**src/rtl/register_file_if.sv**
```systemverilog
// Register-file port bundle: one write port, two read ports and the busy/reservation scoreboard.
// The requester drives the master side; register_file takes the slave side.
interface register_file_if #(
    parameter int unsigned XLEN  = 32,
    parameter int unsigned NREGS = 32
);
    localparam int unsigned AW = $clog2(NREGS);

    logic            store;
    logic [AW-1:0]   wr_addr;
    logic [XLEN-1:0] data;

    logic            enable_a;
    logic [AW-1:0]   addr_a;
    logic [XLEN-1:0] a_out;
    logic            a_busy;

    logic            enable_b;
    logic [AW-1:0]   addr_b;
    logic [XLEN-1:0] b_out;
    logic            b_busy;

    logic            rsv_en;
    logic [AW-1:0]   rsv_addr;
    logic            flush;
    logic [AW:0]     busy_count;

    modport master (
        output store, wr_addr, data,
        output enable_a, addr_a, enable_b, addr_b,
        output rsv_en, rsv_addr, flush,
        input  a_out, a_busy, b_out, b_busy, busy_count
    );

    modport slave (
        input  store, wr_addr, data,
        input  enable_a, addr_a, enable_b, addr_b,
        input  rsv_en, rsv_addr, flush,
        output a_out, a_busy, b_out, b_busy, busy_count
    );
endinterface

```
**src/rtl/register_file.sv**
```systemverilog
// Two-read/one-write register file with write-first bypass, a per-register busy scoreboard
// and a registered count of busy registers. Register 0 is hardwired to zero and never busy.
module register_file #(
    parameter int unsigned XLEN  = 32,
    parameter int unsigned NREGS = 32
) (
    input logic            clk,
    input logic            reset_n,
    register_file_if.slave rf
);
    localparam int unsigned AW = $clog2(NREGS);
    localparam int unsigned CW = AW + 1;

    logic [XLEN-1:0] regs_q [NREGS];
    logic [XLEN-1:0] regs_d [NREGS];
    logic [NREGS-1:0] busy_q;
    logic [NREGS-1:0] busy_d;
    logic [CW-1:0]    count_q;
    logic [CW-1:0]    count_d;

    logic wr_valid_c;
    logic rsv_valid_c;
    logic cnt_inc_c;
    logic cnt_dec_c;

    assign wr_valid_c  = rf.store  && (rf.wr_addr  != '0);
    assign rsv_valid_c = rf.rsv_en && (rf.rsv_addr != '0);

    // Next state: writeback clears busy, a same-cycle reserve re-sets it, flush clears everything.
    always_comb begin
        regs_d    = regs_q;
        busy_d    = busy_q;
        count_d   = count_q;
        cnt_inc_c = 1'b0;
        cnt_dec_c = 1'b0;

        if (wr_valid_c) begin
            regs_d[rf.wr_addr] = rf.data;
            busy_d[rf.wr_addr] = 1'b0;
        end
        if (rsv_valid_c) begin
            busy_d[rf.rsv_addr] = 1'b1;
        end

        cnt_inc_c = rsv_valid_c && !busy_q[rf.rsv_addr];
        cnt_dec_c = wr_valid_c && busy_q[rf.wr_addr]
                    && !(rsv_valid_c && (rf.rsv_addr == rf.wr_addr));

        if (rf.flush) begin
            busy_d  = '0;
            count_d = '0;
        end else begin
            count_d = count_q + CW'(cnt_inc_c) - CW'(cnt_dec_c);
        end

        busy_d[0] = 1'b0;
    end

    always_ff @(posedge clk or negedge reset_n) begin
        if (!reset_n) begin
            for (int i = 0; i < int'(NREGS); i++) begin
                regs_q[i] <= '0;
            end
            busy_q  <= '0;
            count_q <= '0;
        end else begin
            regs_q  <= regs_d;
            busy_q  <= busy_d;
            count_q <= count_d;
        end
    end

    // Read port A: write-first bypass, register 0 reads zero, disabled port reads zero.
    always_comb begin
        rf.a_out = '0;
        if (rf.enable_a) begin
            if (wr_valid_c && (rf.wr_addr == rf.addr_a)) begin
                rf.a_out = rf.data;
            end else if (rf.addr_a != '0) begin
                rf.a_out = regs_q[rf.addr_a];
            end
        end
    end

    always_comb begin
        rf.b_out = '0;
        if (rf.enable_b) begin
            if (wr_valid_c && (rf.wr_addr == rf.addr_b)) begin
                rf.b_out = rf.data;
            end else if (rf.addr_b != '0) begin
                rf.b_out = regs_q[rf.addr_b];
            end
        end
    end

    // Busy flags reflect registered state only; same-cycle reserve/writeback are not bypassed.
    assign rf.a_busy     = rf.enable_a && busy_q[rf.addr_a];
    assign rf.b_busy     = rf.enable_b && busy_q[rf.addr_b];
    assign rf.busy_count = count_q;
endmodule

```
**src/flat_wrapper.sv**
```systemverilog
// flat-port wrapper written by rule: the top's interface ports become plain ports
module register_file_flat 
#(
    parameter int unsigned XLEN  = 32,
    parameter int unsigned NREGS = 32
)
  (clk, reset_n, rf_store, rf_wr_addr, rf_data, rf_enable_a, rf_addr_a, rf_enable_b, rf_addr_b, rf_rsv_en, rf_rsv_addr, rf_flush, rf_a_out, rf_a_busy, rf_b_out, rf_b_busy, rf_busy_count);
  register_file_if #(.XLEN(XLEN), .NREGS(NREGS)) rf_i ();
  input logic clk;
  input logic reset_n;
  input wire logic [$bits(rf_i.store)-1:0] rf_store;
  input wire logic [$bits(rf_i.wr_addr)-1:0] rf_wr_addr;
  input wire logic [$bits(rf_i.data)-1:0] rf_data;
  input wire logic [$bits(rf_i.enable_a)-1:0] rf_enable_a;
  input wire logic [$bits(rf_i.addr_a)-1:0] rf_addr_a;
  input wire logic [$bits(rf_i.enable_b)-1:0] rf_enable_b;
  input wire logic [$bits(rf_i.addr_b)-1:0] rf_addr_b;
  input wire logic [$bits(rf_i.rsv_en)-1:0] rf_rsv_en;
  input wire logic [$bits(rf_i.rsv_addr)-1:0] rf_rsv_addr;
  input wire logic [$bits(rf_i.flush)-1:0] rf_flush;
  output wire logic [$bits(rf_i.a_out)-1:0] rf_a_out;
  output wire logic [$bits(rf_i.a_busy)-1:0] rf_a_busy;
  output wire logic [$bits(rf_i.b_out)-1:0] rf_b_out;
  output wire logic [$bits(rf_i.b_busy)-1:0] rf_b_busy;
  output wire logic [$bits(rf_i.busy_count)-1:0] rf_busy_count;
  assign rf_i.store = rf_store;
  assign rf_i.wr_addr = rf_wr_addr;
  assign rf_i.data = rf_data;
  assign rf_i.enable_a = rf_enable_a;
  assign rf_i.addr_a = rf_addr_a;
  assign rf_i.enable_b = rf_enable_b;
  assign rf_i.addr_b = rf_addr_b;
  assign rf_i.rsv_en = rf_rsv_en;
  assign rf_i.rsv_addr = rf_rsv_addr;
  assign rf_i.flush = rf_flush;
  assign rf_a_out = rf_i.a_out;
  assign rf_a_busy = rf_i.a_busy;
  assign rf_b_out = rf_i.b_out;
  assign rf_b_busy = rf_i.b_busy;
  assign rf_busy_count = rf_i.busy_count;
  register_file #(.XLEN(XLEN), .NREGS(NREGS)) u_core (.clk(clk), .reset_n(reset_n), .rf(rf_i));
endmodule
```
**config.mk**
```make
export PLATFORM = asap7
export DESIGN_NAME = register_file_flat
export DESIGN_NICKNAME = d
export VERILOG_FILES = /design/src/rtl/register_file_if.sv /design/src/rtl/register_file.sv /design/src/flat_wrapper.sv
export SDC_FILE = /design/constraint.sdc
export NUM_CORES = 2
export LEC_CHECK = 0
export BUFFER_PORTS_ARGS = -buffer_cell BUFx2_ASAP7_75t_R
export CAP_MARGIN = 15
export CORE_MARGIN = 1.2
export CORE_UTILIZATION = 50
export CORNER = WC
export CTS_CLUSTER_DIAMETER = 15
export DETAILED_ROUTE_END_ITERATION = 8
export GPL_TIMING_DRIVEN = 0
export PLACE_DENSITY = 0.68
export SLEW_MARGIN = 10
export SYNTH_ARGS = -nofsm -noshare
export SYNTH_HDL_FRONTEND = slang
export SYNTH_SLANG_ARGS = --single-unit
```
**constraint.sdc**
```tcl
# times in ps, capacitances in fF
create_clock -name clk -period 1230 [get_ports clk]
set_input_delay 246 -clock clk [delete_from_list [all_inputs] [get_ports clk]]
set_output_delay 246 -clock clk [all_outputs]
set_load 0.5 [all_outputs]
```
Word level (Yosys, flattened, before mapping) --
Index checks and enable logic that the tools add are counted.
Storage, ports and cells: ROM bits 0, logic and storage cells 105, RAM bits 0, bits in latches 0, memories kept 0, input bits 59, bits in registers 1061
Operators by class: magnitude comparators 10, add/subtract/negate cells 2, muxes and demuxes 31, shifts and indexed selects 0, multiply operators 0, bitwise logic cells 6, reductions and logical operators 19, div/mod/pow operators 0, equal/unequal tests 3
Operators by type and width (number):
- $bwmux W1024 | 1
- $mux W32 | 14
- $bmux W32 S5 | 2
- $demux W32 S5 | 1
- $and A32 B32 Y32 | 1
- $not A32 Y32 | 1
- $or A32 B32 Y32 | 1
- $lt A5 B6 Y1 const B | 4
- $bmux W1 S5 | 4
- $reduce_bool A5 Y1 | 4
- $ge A6 B6 Y1 const B | 3
- $not A5 Y6 | 3
- $eq A5 B5 Y1 | 3
- $logic_and A1 B1 Y1 | 13
- $demux W1 S5 | 2
- $ge A5 B1 Y1 const B | 2
- $add A6 B1 Y6 | 1
- $lt A6 B1 Y1 const B | 1
- $mux W1 | 6
- $mux W6 | 1
- $sub A6 B1 Y6 | 1
- $logic_not A1 Y1 | 2

Depth between registers and ports, before layout --
depth after elaboration 10, mapped depth 14, mapped depth without buffers 12

Worst setup path after synthesis --
No wires, ideal clock.
path kind in2out, from input port rf_addr_b[0], to output port rf_b_out[31], stages on the path 10, path buffers 4, data required time 984.0 ps, arrival 675.9 ps, setup slack 308.1 ps, path through BUFx2 BUFx3 BUFx3 BUFx2 OA211x2 OR3x1 OA211x2 OR3x1 AO32x1 AND2x2
On the way: cells in the longest elaborated chain, start to end 7
RTL lines:
- from (decl) | RTL line flat_wrapper.sv:17 | input wire logic [$bits(rf_i.addr_b)-1:0] rf_addr_b;
- $not A5 Y6 (implied by the code) | RTL line register_file.sv:91 | rf.b_out = regs_q[rf.addr_b];
- $bmux W32 S5 | RTL line register_file.sv:91
- $mux W32 (implied by the code) (2 in a row) | RTL line register_file.sv:91
- $mux W32 | RTL line register_file.sv:90 | end else if (rf.addr_b != '0) begin
- $mux W32 * | RTL line register_file.sv:88 | if (wr_valid_c && (rf.wr_addr == rf.addr_b)) begin
- $mux W32 * | RTL line register_file.sv:87 | if (rf.enable_b) begin
- to (decl) | RTL line flat_wrapper.sv:23 | output wire logic [$bits(rf_i.b_out)-1:0] rf_b_out;
Mark *: on every way between the ends. The rest lies on a longest branch, timed or not. The select of a mux whose other input is x is not followed.

Worst setup path after layout --
from input port rf_addr_b[2], to output port rf_b_out[17]
Same word-level chain as after synthesis.

==> flow_metrics.env <==
export IMPL_ys_seq_elements=1029
export IMPL_instances_no_fill=9481
export IMPL_synth_top_area_share_pct=39.8
export IMPL_numCtsBuffers=61
export IMPL_irDropWorstVdd_mv=1.34
export IMPL_yosys_area_share_simple_pct=26.6
export IMPL_r2r_start="u_core.busy_q[15]$_DFF_PN0_"
export IMPL_dp_cells=9365
export IMPL_ant_nets=0
export IMPL_clock_sinks=1029
export IMPL_htreeDepth=2
export IMPL_cts_root_buf="BUFx16f"
export IMPL_routed_wl_mm=38.8
export IMPL_clk_latency_ps=145
export IMPL_fmax_ghz=0.861
export IMPL_yosysTopAreaCell="DFFASRHQNx1"
export IMPL_grt_pass1_vias=72345
export IMPL_dpl_instance_area_um2=1050
export IMPL_ys_top_cells_by_area="DFFASRHQNx1 40%, OA211x2 11%, AO21x1 11%"
export IMPL_drc=0
export IMPL_hp_class="reg2reg"
export IMPL_r2r_setup_slack_ps=465
export IMPL_viasPerCell=9.28
export IMPL_synthFlopType="DFFASRHQNx1"
export IMPL_die_y_um=46.7
export IMPL_internal_power_uw=1860
export IMPL_worstSetupPathType="in2out"
export IMPL_cts_resized=0
export IMPL_nets=9080
export IMPL_io_pins=131
export IMPL_yosysMostFrequentCell="AO21x1"
export IMPL_hold_buffers=0
export IMPL_synth_fa_ha_area_share_pct=0.0208
export IMPL_synth_compound_area_share_pct=24.4
export IMPL_cp_start_kind="primary input"
export IMPL_grt_usage_pct=20.5
export IMPL_final_util_pct=55.9
export IMPL_switchingPower_uw=934
export IMPL_finalHoldViolCount=0
export IMPL_clkTransAtPathRegs_ps=22
export IMPL_synth_cell_types=32
export IMPL_required_ps=984
export IMPL_syn_inst=7793
export IMPL_synth_cell_area_um2=979
export IMPL_worst_slew_pin_slew_ps=263
export IMPL_rows=163
export IMPL_grt_max_degree=68
export IMPL_cts_tree="done"
export IMPL_post_cts_setup_buffer_count=0
export IMPL_seqPwrFrac_pct=41.3
export IMPL_syn_to_final_growth_pct=11.0
export IMPL_core_area_um2=1940
export IMPL_dp_hpwl_mm=30.1
export IMPL_status="completed"
export IMPL_vias=88007
export IMPL_place_congestion=0.717
export IMPL_fin_skew_ps=12.7
export IMPL_synth_warnings=1
export IMPL_register_area_um2=390
export IMPL_startpoint="rf_addr_b[2]"
export IMPL_drt_iter0_markers=3342
export IMPL_totalPowerFinal_uw=2800
export IMPL_multi_input_area_um2=502
export IMPL_grt_pass1_wl_mm=51.8
export IMPL_share_comb_of_total_power_pct=32.0
export IMPL_setup_viol=0
export IMPL_overflow=0
export IMPL_cp_end_kind="output port"
export IMPL_ys_async_sr_fraction_pct=100
export IMPL_numPortBuffers=119
export IMPL_synth_xor_area_share_pct=0.295
export IMPL_dr_pass1_iters=7
export IMPL_synth_comb_area_leader="simple AND/OR/NAND/NOR gates"
export IMPL_worstPathMaxFanout=10
export IMPL_slew_headroom_pct=17.8
export IMPL_maxCapViolations=0
export IMPL_min_period_ps=1161
export IMPL_fillerInstances=10710
export IMPL_dpl_worst_slack_ps=109
export IMPL_start_util_pct=50.4
export IMPL_die_w_um=46.7
export IMPL_die_area_um2=2180
export IMPL_critPathArrivalTime_ps=915
export IMPL_switching_share_pct=33.3
export IMPL_powerDensity_nw_per_um2=2580
export IMPL_crit_end="rf_b_out[17]"
export IMPL_ff2ff_path_depth=12
export IMPL_synth_commonest_cells="1198 x AO21x1, 1129 x NOR2x1, 1029 x DFFASRHQNx1, 944 x OA211x2, 890 x NAND2x1"
export IMPL_report_final_slew_viol_count=0
export IMPL_p_leak_uw=9.56
export IMPL_postSynthAreaPerCell_um2=0.126
export IMPL_seq_area_frac_synth_pct=39.8
export IMPL_insertedDiodeCount=0
export IMPL_route_detailed_wl_per_inst_um=4.09
export IMPL_drive_gt1_share_pct=23.8
export IMPL_cts_buffer_depth=3
export IMPL_layout_setup_ws_ps=68.9
export IMPL_postLayoutCellArea_um2=1090
export IMPL_rsz0062_at_grt="false"
export IMPL_r2r_end="u_core.rf.busy_count[4]$_DFF_PN0_"
export IMPL_fin_crit_sh_pct=94.4
export IMPL_power_frac_clock_pct=26.7
[placed cells by master, fill, tap and decap left out, types with 10 or more instances in the layout]
| master | Yosys | final |
|---|---|---|
| AND2x2 | 129 | 129 |
| AO221x1 | 62 | 62 |
| BUFx2 | 784 | 910 |
| BUFx24 | 0 | 74 |
| INVx1 | 661 | 661 |
| NAND2x1 | 890 | 890 |
| AO21x1 | 1198 | 1198 |
| XNOR2x2 | 12 | 12 |
| OR4x1 | 10 | 10 |
| AO32x1 | 65 | 65 |
| OR3x1 | 552 | 552 |
| NOR2x1 | 1129 | 1129 |
| OAI22x1 | 29 | 29 |
| TIEHIx1 | 1 | 1029 |
| AND4x1 | 11 | 11 |
| OA21x2 | 15 | 15 |
| DFFASRHQNx1 | 1029 | 1029 |
| OA211x2 | 944 | 944 |
| AND3x1 | 231 | 231 |
[kinds of logic after synthesis]
kind of cell | after synthesis
adder cells (fa/ha/maj) | 1
flip-flops | 1029
XOR/XNOR | 18
AO/OA/AOI/OAI | 2325
AND/OR/NAND/NOR | 2966
buffers and inverters | 1453
other | 1
[worst min-delay path by stage]
| stage | startpoint | to | slack, ps | cells after the start |
|---|---|---|---|---|
| 6_report | u_core.regs_q[263]$_DFFE_PN0P_ | u_core.regs_q[263]$_DFFE_PN0P_ | 112 | 2 |
| 5_1_grt | reset_n | u_core.regs_q[186]$_DFFE_PN0P_ | 109 | 1 |
| 4_1_cts | reset_n | u_core.regs_q[187]$_DFFE_PN0P_ | 107 | 1 |
| 3_5_place_dp | u_core.regs_q[63]$_DFFE_PN0P_ | u_core.regs_q[63]$_DFFE_PN0P_ | 109 | 2 |
| 3_3_place_gp | u_core.regs_q[63]$_DFFE_PN0P_ | u_core.regs_q[63]$_DFFE_PN0P_ | 108 | 2 |
| 2_1_floorplan | u_core.regs_q[63]$_DFFE_PN0P_ | u_core.regs_q[63]$_DFFE_PN0P_ | 105 | 2 |
[state kept, by name, indices dropped and copies added (netlist names)]
signal                count
u_core.regs_q           992
u_core.rf.busy_count      6
u_core.busy_q            31
[through the flow]
stage / setup TNS, ps / hold WS (ps)
global placement: -2465640 / 108
global route: 0 / 109
finish: 0 / 112
detailed placement: 0 / 109
floorplan: 0 / 105
CTS: 0 / 107
[power groups by stage]
stage	clock [µW]	sequential, µW	combinational (µW)
6_report	747	1160	897
5_1_grt	765	1170	922
4_1_cts	742	1150	875
3_5_place_dp	0	1160	870
3_3_place_gp	0	1200	853
2_1_floorplan	0	1140	712
[routing by layer]
| layer | track usage, % | routed length, µm | part of all wire [%] | up-vias |
|---|---|---|---|---|
| M5 | 9.91 | 3120 | 8.0 | 86 |
| M4 | 10.4 | 7590 | 20 | 1379 |
| M1 | - | - | - | 27823 |
| M6 | 0 | 77 | 0.20 | 6 |
| M2 | 43.2 | 10900 | 28 | 47951 |
| M3 | 38.5 | 17100 | 44 | 10762 |
| M7 | 0.0838 | 22 | 0.057 | - |
[worst max-delay path: stages]
cell	delay [ps]
BUFx2	66
INVx1	87
BUFx2	99
BUFx2	102
OR3x1	85
AND3x1	37
OR3x1	44
AO32x1	45
AND2x2	40
BUFx2	34
[layout make-up]
cell class                 count  share of cell area (%)
multi-input combinational   5310                    46.2
timing repair buffer         136                    1.48
tie                         1029                    4.14
inverter                     661                    2.66
clock buffer                  78                    2.66
clock inverter                38                   0.514
buffer                       792                    5.34
tap                          408                    1.09
sequential                  1029                    35.9
(Power assumes the default switching activity.)
